===== config.mk =====
export PLATFORM = ihp-sg13g2
export DESIGN_NAME = uart_tx_fifo
export DESIGN_NICKNAME = d
export VERILOG_FILES = /design/src/rtl/uart_tx_fifo.sv
export SDC_FILE = /design/constraint.sdc
export NUM_CORES = 1
export LEC_CHECK = 0
export BUFFER_PORTS_ARGS = -buffer_cell sg13g2_buf_2
export CAP_MARGIN = 30
export CORE_ASPECT_RATIO = 1.4
export CORE_MARGIN = 25
export CORE_UTILIZATION = 55
export CTS_BUF_LIST = sg13g2_buf_8 sg13g2_buf_16
export DETAILED_ROUTE_END_ITERATION = 10
export GPL_TIMING_DRIVEN = 0
export HOLD_SLACK_MARGIN = 0.08
export PLACE_DENSITY_LB_ADDON = 0.25
export SLEW_MARGIN = 30
export SYNTH_ARGS = -nofsm -noshare
export SYNTH_HDL_FRONTEND = slang
export SYNTH_SLANG_ARGS = --single-unit

===== constraint.sdc =====
create_clock -name clk -period 1.55 [get_ports clk]
set_input_delay 0.0775 -clock clk [delete_from_list [all_inputs] [get_ports clk]]
set_output_delay 0.0775 -clock clk [all_outputs]
set_load 0.01 [all_outputs]

===== src/rtl/uart_tx_fifo.sv =====
// uart_tx_fifo: byte FIFO that launches one UART frame per entry on the tx_en/tx_busy/tx_done handshake.
// Define UART_TX_FIFO_GAP_EN to insert GAP_CYCLES idle clocks after every completed frame.
module uart_tx_fifo #(
   parameter int DEPTH      = 16,
   parameter int DATA_W     = 8,
   parameter int GAP_CYCLES = 16
) (
   input  logic                     clk,
   input  logic                     arst_n,
   input  logic                     rst,
   input  logic                     wr_en,
   input  logic [DATA_W-1:0]        wr_data,
   output logic                     full,
   output logic                     empty,
   output logic [$clog2(DEPTH):0]   count,
   output logic                     overflow,
   output logic                     tx_en,
   output logic [DATA_W-1:0]        tx_data,
   input  logic                     tx_busy,
   input  logic                     tx_done
);
   localparam int AW = $clog2(DEPTH);

   if (DEPTH < 2 || (DEPTH & (DEPTH - 1)) != 0 || GAP_CYCLES < 1) begin : g_bad_param
      $error("uart_tx_fifo: DEPTH must be a power of two >= 2 and GAP_CYCLES >= 1");
   end

`ifdef UART_TX_FIFO_GAP_EN
   typedef enum logic [2:0] {IDLE, LAUNCH, WAIT_BUSY, WAIT_DONE, GAP} state_t;
   localparam state_t AFTER_DONE = GAP;
`else
   typedef enum logic [2:0] {IDLE, LAUNCH, WAIT_BUSY, WAIT_DONE} state_t;
   localparam state_t AFTER_DONE = IDLE;
`endif

   logic [DATA_W-1:0] mem [DEPTH];
   logic [AW:0]       wr_ptr, rd_ptr;
   state_t            state, next;
   logic              push, pop, gap_over;

   // Pointers carry one extra wrap bit so full and empty are distinguishable.
   assign empty = wr_ptr == rd_ptr;
   assign full  = (wr_ptr ^ rd_ptr) == {1'b1, {AW{1'b0}}};
   assign count = wr_ptr - rd_ptr;
   assign push  = wr_en && !full;
   assign pop   = state == LAUNCH;

   always_ff @(posedge clk)
      if (push) mem[wr_ptr[AW-1:0]] <= wr_data;

`ifdef UART_TX_FIFO_GAP_EN
   localparam int GW = $clog2(GAP_CYCLES + 1);
   logic [GW-1:0] gap_cnt;
   assign gap_over = gap_cnt == '0;
   always_ff @(posedge clk or negedge arst_n)
      if (!arst_n) gap_cnt <= '0;
      else if (rst) gap_cnt <= '0;
      else if (state != GAP) gap_cnt <= GW'(GAP_CYCLES - 1);
      else if (!gap_over) gap_cnt <= gap_cnt - 1'b1;
`else
   assign gap_over = 1'b1;
`endif

   always_comb begin
      next = state;
      case (state)
         IDLE:      next = (!empty && !tx_busy) ? LAUNCH : IDLE;
         LAUNCH:    next = WAIT_BUSY;
         WAIT_BUSY: next = tx_done ? AFTER_DONE : tx_busy ? WAIT_DONE : WAIT_BUSY;
         WAIT_DONE: next = tx_done ? AFTER_DONE : WAIT_DONE;
         default:   next = gap_over ? IDLE : state;
      endcase
   end

   // tx_en and tx_data are registered together so the byte is valid on the same cycle as the pulse.
   always_ff @(posedge clk or negedge arst_n)
      if (!arst_n) begin
         state    <= IDLE;
         wr_ptr   <= '0;
         rd_ptr   <= '0;
         overflow <= 1'b0;
         tx_en    <= 1'b0;
         tx_data  <= '0;
      end else if (rst) begin
         state    <= IDLE;
         wr_ptr   <= '0;
         rd_ptr   <= '0;
         overflow <= 1'b0;
         tx_en    <= 1'b0;
         tx_data  <= '0;
      end else begin
         state    <= next;
         wr_ptr   <= wr_ptr + {{AW{1'b0}}, push};
         rd_ptr   <= rd_ptr + {{AW{1'b0}}, pop};
         overflow <= overflow | (wr_en & full);
         tx_en    <= next == LAUNCH;
         if (next == LAUNCH) tx_data <= mem[rd_ptr[AW-1:0]];
      end
endmodule


==> summary.txt, run 1 <==
Cells and area
  – Register area: 0.00736 mm2
  – ANT cells: 0
  – Area of the multi-input gates: 0.00493 mm2
  – Post-Layout Cell Count: 781
  – Layout area overhead: 26.7%
  – Layout cell share with drive strength beyond 1: 0.157
  – Nets: 787
  – Filler cells: 918

Floorplan
  – Core box area: 0.0230 mm2
  – Die H: 232 um
  – Die area: 0.0418 mm2
  – Top-level I/O count: 31
  – Tap cell count: 0
  – Die W: 180 um
  – Row count: 47
  – Initial Util: 0.567

Timing
  – Min Tclk post-route: 1.48 ns
  – Number of hold violations in the final report: 0
  – Max-fanout violation count: 1
  – Total negative setup slack: 0 ns
  – Final clock skew: 0.00661 ns
  – Fin. max-slew vios: 0
  – RSZ-0062 raised after global routing: yes
  – Period Utilization, post-route: 0.953
  – F_max: 677 MHz
  – Max_slew headroom: 0.827
  – Endpoints failing setup: 0
  – Slew @ Worst Pin: 0.433 ns
  – Hold Slack: 0.122 ns

CTS
  – Clock Latency Late Sink: 0.36 ns
  – CTS tree: built
  – Clock slew seen by the registers of the worst setup and hold paths: 0.02 ns
  – H-tree levels: 5
  – Clk sinks: 150
  – Cts bufs inserted: 49
  – Clock Path Buffers: 3
  – Root Buffer: buf_8

Power and ir drop
  – Switching component of the power: 1.89 mW
  – Leak pwr: 549 nW
  – Power per Cell Area: 677 mW/mm2
  – Sequential share of power: 0.525
  – Power Total: 11.2 mW
  – Clock share of power: 0.396
  – Combinational power share: 0.079
  – Switching part of the total power: 0.169
  – VDD IR max: 8660 uV
  – Internal Power: 9.30 mW

GRT
  – Initial antenna violation count: 0
  – First-pass GRT wire length: 39300 um
  – Total grt overflow: 0
  – Vias in the first global route: 5174
  – GRT Util Overall: 0.0829
  – Largest net degree at the start of global routing: 17

Logic synthesis
  – Syn Area/Cell: 25.6 um2
  – YS warnings: 1
  – Seq/Total Area, Yosys: 0.563
  – Top FF cell, synth: dfrbpq_1
  – #FFs+latches synth: 150
  – Mapped Area: 0.0130 mm2
  – Mapped Cells: 509
  – Post-synth cell types: 29

Critical path
  – Critical path arrival: 1.71 ns
  – Worst Path Required: 1.78 ns
  – Worst-path cell chain: buf_16 -> xnor2_1 -> and4_2 -> a21oi_2 -> buf_8 -> buf_1 -> nand3_1 -> buf_8 -> mux2_1
  – Crit Path Max Fanout: 8
  – Slowest stage cell, crit path: and4_2
  – Reg-to-Reg End: mem[6][2]$_DFFE_PP_
  – Cell mode on critical path: buf_8
  – FF-to-FF setup slack: 0.07 ns
  – Worst R2R Path Depth: 9
  – WP buf/inv: 4
  – Setup CP Type: reg -> reg
  – CP startpoint kind: register
  – CP top delay family: buffers and inverters
  – FF-to-FF Start: rd_ptr[2]$_DFF_PN0_
  – Worst stage delay on the critical path: 0.26 ns
  – CP Capture Type: register

Outcome
  – Failing checks: max-fanout violations
  – Status: complete, but fails checks

Routing
  – Iter 0 DRT Violations: 247
  – DRT Pass-1 Iters: 4
  – Vias: 4812
  – Drt total wl: 25500 um
  – Number of remaining DRC errors: 0
  – Post-route ant nets: 0
  – Routed wire per std cell: 32.6 um
  – Via density: 6.16

Hold path
  – Hold WC Path Type: in -> async

Placed design
  – Placed Instances: 684
  – Port-buffer cells: 21
  – Gpl congestion: 0.500
  – Dpl hpwl: 18100 um

Flow run
  – Max cap viols: 0
==> Yosys cell counts, types with 2 or more instances <==
cell type,n,area [um2]
a21oi_1,5,45.4
nor3_1,9,81.6
o21ai_1,5,45.4
mux4_1,32,1220
nand2_1,10,72.6
nor2_1,17,123
xnor2_1,10,145
and2_1,10,90.7
a22oi_1,16,174
and3_1,4,50.8
buf_4,3,43.5
a21o_1,9,114
buf_8,15,354
nor2b_1,11,99.8
nand3_1,8,72.6
dfrbpq_1,150,7350
buf_1,24,174
nand4_1,3,32.7
buf_2,13,118
mux2_1,130,2360
nand2b_1,3,27.2
a21oi_2,2,29.0
xor2_1,6,87.1
inv_1,9,49.0
==> kinds of logic (layout without fill, tap and decap cells) <==
group                     after synthesis  after routing  share of synthesized area
other                                   1            128                   0.000556
buffers and inverters                  65            210                     0.0601
xor gates and xnor gates               16             16                     0.0178
and+or+nand+nor                        77             77                     0.0517
muxes                                 162            162                      0.274
DFF                                   150            150                      0.563
AOI/OAI and AO/OA                      38             38                     0.0324
==> power groups by stage <==
stage | clock network [mW] | registers, mW | logic [mW]
4_1_cts | 4.44 | 5.87 | 0.883
3_5_place_dp | 0 | 5.91 | 0.828
3_3_place_gp | 0 | 5.89 | 0.784
5_1_grt | 4.64 | 5.90 | 0.958
2_1_floorplan | 0 | 5.86 | 0.601
6_report | 4.44 | 5.87 | 0.884
==> cell type report <==
class / count / share of cell area
buffer: 52 / 0.0405
clock buffer: 49 / 0.0910
clock inverter: 10 / 0.00329
inverter: 9 / 0.00373
multi-input combinational: 293 / 0.298
sequential: 150 / 0.445
tie: 128 / 0.0562
timing repair buffer: 90 / 0.0619
==> per-stage QoR <==
stage,util,setup slack (ns),cell area (um2)
after floorplan,-,0.286,14000
after global placement,0.615,0.00910,14200
after detailed placement,0.623,-0.606,14400
after CTS,0.709,-0.00934,16300
after global routing,0.718,-0.0318,16500
final,0.718,0.0728,16500
==> worst max path at each step <==
stage / start / end / slack [ns] / cells after the start
floorplan: rd_ptr[2]$_DFF_PN0_ / mem[9][7]$_DFFE_PP_ / 0.29 / 9
global placement: rd_ptr[0]$_DFF_PN0_ / tx_data[0]$_DFFE_PN0P_ / 0.009 / 7
detailed placement: rd_ptr[2]$_DFF_PN0_ / tx_data[0]$_DFFE_PN0P_ / -0.61 / 9
CTS: rd_ptr[0]$_DFF_PN0_ / count[4] / -0.009 / 8
global route: rd_ptr[0]$_DFF_PN0_ / count[4] / -0.03 / 8
finish: rd_ptr[2]$_DFF_PN0_ / mem[6][2]$_DFFE_PP_ / 0.07 / 9
==> metal layers <==
layer	vias to the layer above	routed length, um	track usage
Metal1	2385	-	-
Metal2	2276	13900	0.223
Metal3	146	10300	0.119
Metal4	5	1270	0.00179
Metal5	-	54	0
==> cells in the final DEF (no fill, tap or decap), types with 10 or more instances in the layout <==
master and count:
and2_1 10, a22oi_1 16, buf_2 36, buf_8 49, dlygate4sd3_1 12, inv_1 18
mux4_1 32, tiehi 128, mux2_1 130, nor2b_1 10, buf_16 21, nand2_1 10
buf_1 68, dfrbpq_1 146, nor2_1 16, xnor2_1 10
==> worst register-to-register path, delay by kind of cell, from the launching register on <==
| kind | cells | stage delay (ns) |
|---|---|---|
| xor+xnor | 1 | 0.14 |
| flops | 1 | 0.21 |
| buf+inv | 4 | 0.40 |
| mux | 1 | 0.17 |
| simple gates | 2 | 0.34 |
| compound gates | 1 | 0.10 |
==> state kept, by name, indices dropped and copies added (netlist names) <==
register,cells
mem,128
tx_data,8
rd_ptr,5
wr_ptr,5
state,2
overflow,1
tx_en,1
==> timing repair <==
action	4_1_cts	5_1_grt
gates resized for setup	33	16
pin swaps	5	7
setup buffers	12	20
hold buffers	12	0
hold endpoints to repair	56	0
endpoints found under the setup margin	148	78
No activity file was read; power rests on OpenSTA's default activity.
==> inputs of run 2 (changes only) <==
--- a/config.mk
+++ b/config.mk
@@ -5,6 +5,7 @@
 export SDC_FILE = /design/constraint.sdc
 export NUM_CORES = 1
 export LEC_CHECK = 0
+export ABC_AREA = 1
 export BUFFER_PORTS_ARGS = -buffer_cell sg13g2_buf_2
 export CAP_MARGIN = 30
 export CORE_ASPECT_RATIO = 1.4
==> summary.txt, run 2 <==
Timing
  – Slew @ Worst Pin: 0.391 ns (was 0.433 ns)
  – Endpoints failing setup: 5 (was 0)
  – Min Tclk post-route: 1.57 ns (was 1.48 ns)
  – Max-fanout violation count: 1 (unchanged)
  – Hold Slack: 0.102 ns (was 0.122 ns)
  – Final WS setup: -0.0170 ns (was 0.0728 ns)
  – Number of hold violations in the final report: 0 (unchanged)
  – Period Utilization, post-route: 1.01 (was 0.953)
  – Total negative setup slack: -0.0447 ns (was 0 ns)
  – Fin. max-slew vios: 0 (unchanged)
  – Final clock skew: 0.0115 ns (was 0.00661 ns)
  – Max_slew headroom: 0.844 (was 0.827)
  – RSZ-0062 raised after global routing: yes (unchanged)
  – F_max: 638 MHz (was 677 MHz)

Logic synthesis
  – Share of Yosys cell area claimed by the top area cell type: 0.548 (was 0.563)
  – Syn Area/Cell: 15.6 um2 (was 25.6 um2)
  – Cell taking the most area after synthesis: dfrbpq_1 (unchanged)
  – Seq/Total Area, Yosys: 0.548 (was 0.563)
  – Mapped Cells: 860 (was 509)
  – Mapped Area: 0.0134 mm2 (was 0.0130 mm2)
  – #FFs+latches synth: 150 (unchanged)
  – Synth top area cells: dfrbpq_1, o21ai_1, nand2_1 (was dfrbpq_1, mux2_1, mux4_1)
  – Post-synth cell types: 24 (was 29)
  – Most frequent cell after synthesis: o21ai_1 (was dfrbpq_1)
  – Top FF cell, synth: dfrbpq_1 (unchanged)
  – Most instantiated cells after synthesis: o21ai_1, nand2_1, dfrbpq_1 (was dfrbpq_1, mux2_1, mux4_1)
  – YS warnings: 1 (unchanged)

Flow run
  – Max cap viols: 0 (unchanged)

Outcome
  – Failing checks: max-fanout violations, negative setup slack (was max-fanout violations)
  – Status: complete, but fails checks (unchanged)

GRT
  – Largest net degree at the start of global routing: 17 (unchanged)
  – Vias in the first global route: 7000 (was 5174)
  – Initial antenna violation count: 0 (unchanged)
  – GRT Util Overall: 0.110 (was 0.0829)
  – First-pass GRT wire length: 51300 um (was 39300 um)
  – Total grt overflow: 0 (unchanged)

Critical path
  – Levels on crit path: 15 (was 9)
  – FF-to-FF Start: wr_ptr[1]$_DFF_PN0_ (was rd_ptr[2]$_DFF_PN0_)
  – Setup crit start: wr_ptr[1]$_DFF_PN0_ (was rd_ptr[2]$_DFF_PN0_)
  – Crit path to: mem[10][3]$_DFFE_PP_ (was mem[6][2]$_DFFE_PP_)
  – WP buf/inv: 6 (was 4)
  – CP top delay family: buffers and inverters (unchanged)
  – Worst-path cell chain: buf_16 -> xnor2_1 -> buf_2 -> nand2_2 -> nor2_2 -> nand2_2 -> nand2_2 -> nor2_2 -> buf_2 -> nand3_1 -> buf_2 -> buf_8 -> buf_16 -> nand2_1 -> o21ai_1 (was buf_16 -> xnor2_1 -> and4_2 -> a21oi_2 -> buf_8 -> buf_1 -> nand3_1 -> buf_8 -> mux2_1)
  – CP startpoint kind: register (unchanged)
  – Critical path arrival: 1.80 ns (was 1.71 ns)
  – Setup CP Type: reg -> reg (unchanged)
  – Reg-to-Reg End: mem[10][3]$_DFFE_PP_ (was mem[6][2]$_DFFE_PP_)
  – Slowest stage cell, crit path: dfrbpq_2 (was and4_2)
  – CP Capture Type: register (unchanged)
  – Worst stage delay on the critical path: 0.20 ns (was 0.26 ns)
  – FF-to-FF setup slack: -0.02 ns (was 0.07 ns)
  – Crit Path Max Fanout: 8 (unchanged)
  – Worst Path Required: 1.79 ns (was 1.78 ns)
  – Worst R2R Path Depth: 15 (was 9)

Power and ir drop
  – Power Total: 11.1 mW (was 11.2 mW)
  – Leak pwr: 506 nW (was 549 nW)
  – Power per Cell Area: 599 mW/mm2 (was 677 mW/mm2)
  – VDD IR max: 14700 uV (was 8660 uV)

Routing
  – Drt total wl: 37200 um (was 25500 um)
  – Routed wire per std cell: 30.7 um (was 32.6 um)
  – DRT Pass-1 Iters: 5 (was 4)
  – Iter 0 DRT Violations: 747 (was 247)
  – Via density: 6.34 (was 6.16)
  – Number of remaining DRC errors: 0 (unchanged)
  – Vias: 7667 (was 4812)
  – Post-route ant nets: 0 (unchanged)

CTS
  – Clock Path Buffers: 3 (unchanged)
  – Clock Latency Late Sink: 0.37 ns (was 0.36 ns)
  – Clock slew seen by the registers of the worst setup and hold paths: 0.03 ns (was 0.02 ns)
  – Clk sinks: 150 (unchanged)
  – H-tree levels: 5 (unchanged)
  – CTS tree: built (unchanged)
  – Cts bufs inserted: 49 (unchanged)
  – Root Buffer: buf_8 (unchanged)

Cells and area
  – Commonest non-fill, non-tap cells in the layout: o21ai_1, nand2_1, dfrbpq_1, tiehi, buf_1 (was dfrbpq_1, mux2_1, tiehi, buf_1, buf_8)
  – Filler cells: 906 (was 918)
  – Number of flip-flops in the largest register: 128 (unchanged)
  – Nets: 1215 (was 787)
  – Layout cell share with drive strength beyond 1: 0.182 (was 0.157)
  – Most common cell after layout, fill and taps aside: o21ai_1 (was dfrbpq_1)
  – ANT cells: 0 (unchanged)
  – Layout area overhead: 37.6% (was 26.7%)

Floorplan
  – Core box area: 0.0239 mm2 (was 0.0230 mm2)
  – Initial Util: 0.562 (was 0.567)
  – Die W: 182 um (was 180 um)
  – Die H: 235 um (was 232 um)
  – Die area: 0.0427 mm2 (was 0.0418 mm2)
  – Tap cell count: 0 (unchanged)
  – Top-level I/O count: 31 (unchanged)
  – Row count: 48 (was 47)

Hold path
  – Hold WC Path Type: in -> reg (was in -> async)

Placed design
  – Dpl hpwl: 25400 um (was 18100 um)
  – Gpl congestion: 0.533 (was 0.500)
  – Port-buffer cells: 30 (was 21)
run 2: changes by cell type in the layout (fill, tap and decap cells not counted), sizes merged, moves of 32 or more:
cell / previous run / this run
mux2: 130 / 0
a21oi: 7 / 60
inv: 19 / 89
o21ai: 5 / 182
nand2: 10 / 186
mux4: 32 / 0
nand3: 8 / 69
buf: 179 / 268
run 2: timing repair:
action | in CTS | in global routing
setup buffers | 29 | 47
hold buffers | 10 | 0
setup endpoints to repair | 141 | 138
endpoints found under the hold margin | 28 | 0
pin swaps | 13 | 21
resized for setup | 62 | 131
run 2: worst min-delay path by stage:
stage	start	to	slack (ns)	cells after the start
after floorplan	rst	rd_ptr[4]$_DFF_PN0_	0.14	1
after global placement	rst	rd_ptr[4]$_DFF_PN0_	0.23	2
after detailed placement	rst	rd_ptr[4]$_DFF_PN0_	0.24	2
after CTS	wr_data[3]	mem[9][3]$_DFFE_PP_	0.09	3
after global routing	wr_data[5]	mem[10][5]$_DFFE_PP_	0.11	3
final	wr_data[3]	mem[4][3]$_DFFE_PP_	0.10	3
run 2: cells by family (layout without fill, tap and decap cells):
group / count (synthesis) / after routing / synth area share
AOI/OAI and AO/OA: 245 / 245 / 0.167
and+or+nand+nor: 311 / 311 / 0.189
xor gates and xnor gates: 8 / 8 / 0.00866
DFF: 150 / 150 / 0.548
buffers and inverters: 145 / 367 / 0.0875
other: 1 / 128 / 0.000541
run 2: routing by layer:
metal	vias to the layer above	wire, um	GRT usage
Metal5	-	87	0
Metal4	12	6020	0.0300
Metal3	601	13300	0.144
Metal2	3534	17700	0.286
Metal1	3520	-	-
run 2: per-stage QoR:
step | cells | utilization | setup WS (ns) | area, um2
after floorplan | 987 | - | 0.276 | 14300
final | 1209 | 0.773 | -0.0170 | 18500
after CTS | 1172 | 0.719 | 0.000881 | 17200
after global placement | 1017 | 0.612 | 0.0220 | 14600
after global routing | 1209 | 0.773 | -0.118 | 18500
after detailed placement | 1075 | 0.630 | -0.520 | 15000
run 2: where the power goes:
part	switching, mW	internal (mW)
combinational	0.503	0.328
clock	1.39	3.08
sequential	0.112	5.63
run 2: final cells by class:
| class | instances | area (um2) | share of cell area |
|---|---|---|---|
| repair buffers | 169 | 2420 | 0.131 |
| clock buffers | 49 | 1500 | 0.0815 |
| inverters | 79 | 432 | 0.0234 |
| plain buffers | 60 | 813 | 0.0440 |
| multi-input cells | 564 | 4950 | 0.268 |
| tie cells | 128 | 929 | 0.0503 |
| flip-flops and latches | 150 | 7350 | 0.398 |
| clock inverters | 10 | 54.4 | 0.00295 |
run 2: worst reg2reg max path: stages, from the launching register on:
cell and delay, ns:
dfrbpq_2 0.20, buf_16 0.08, xnor2_1 0.10, buf_2 0.10, nand2_2 0.04, nor2_2 0.05
nand2_2 0.05, nand2_2 0.05, nor2_2 0.14, buf_2 0.12, nand3_1 0.09, buf_2 0.13
buf_8 0.09, buf_16 0.07, nand2_1 0.06, o21ai_1 0.08
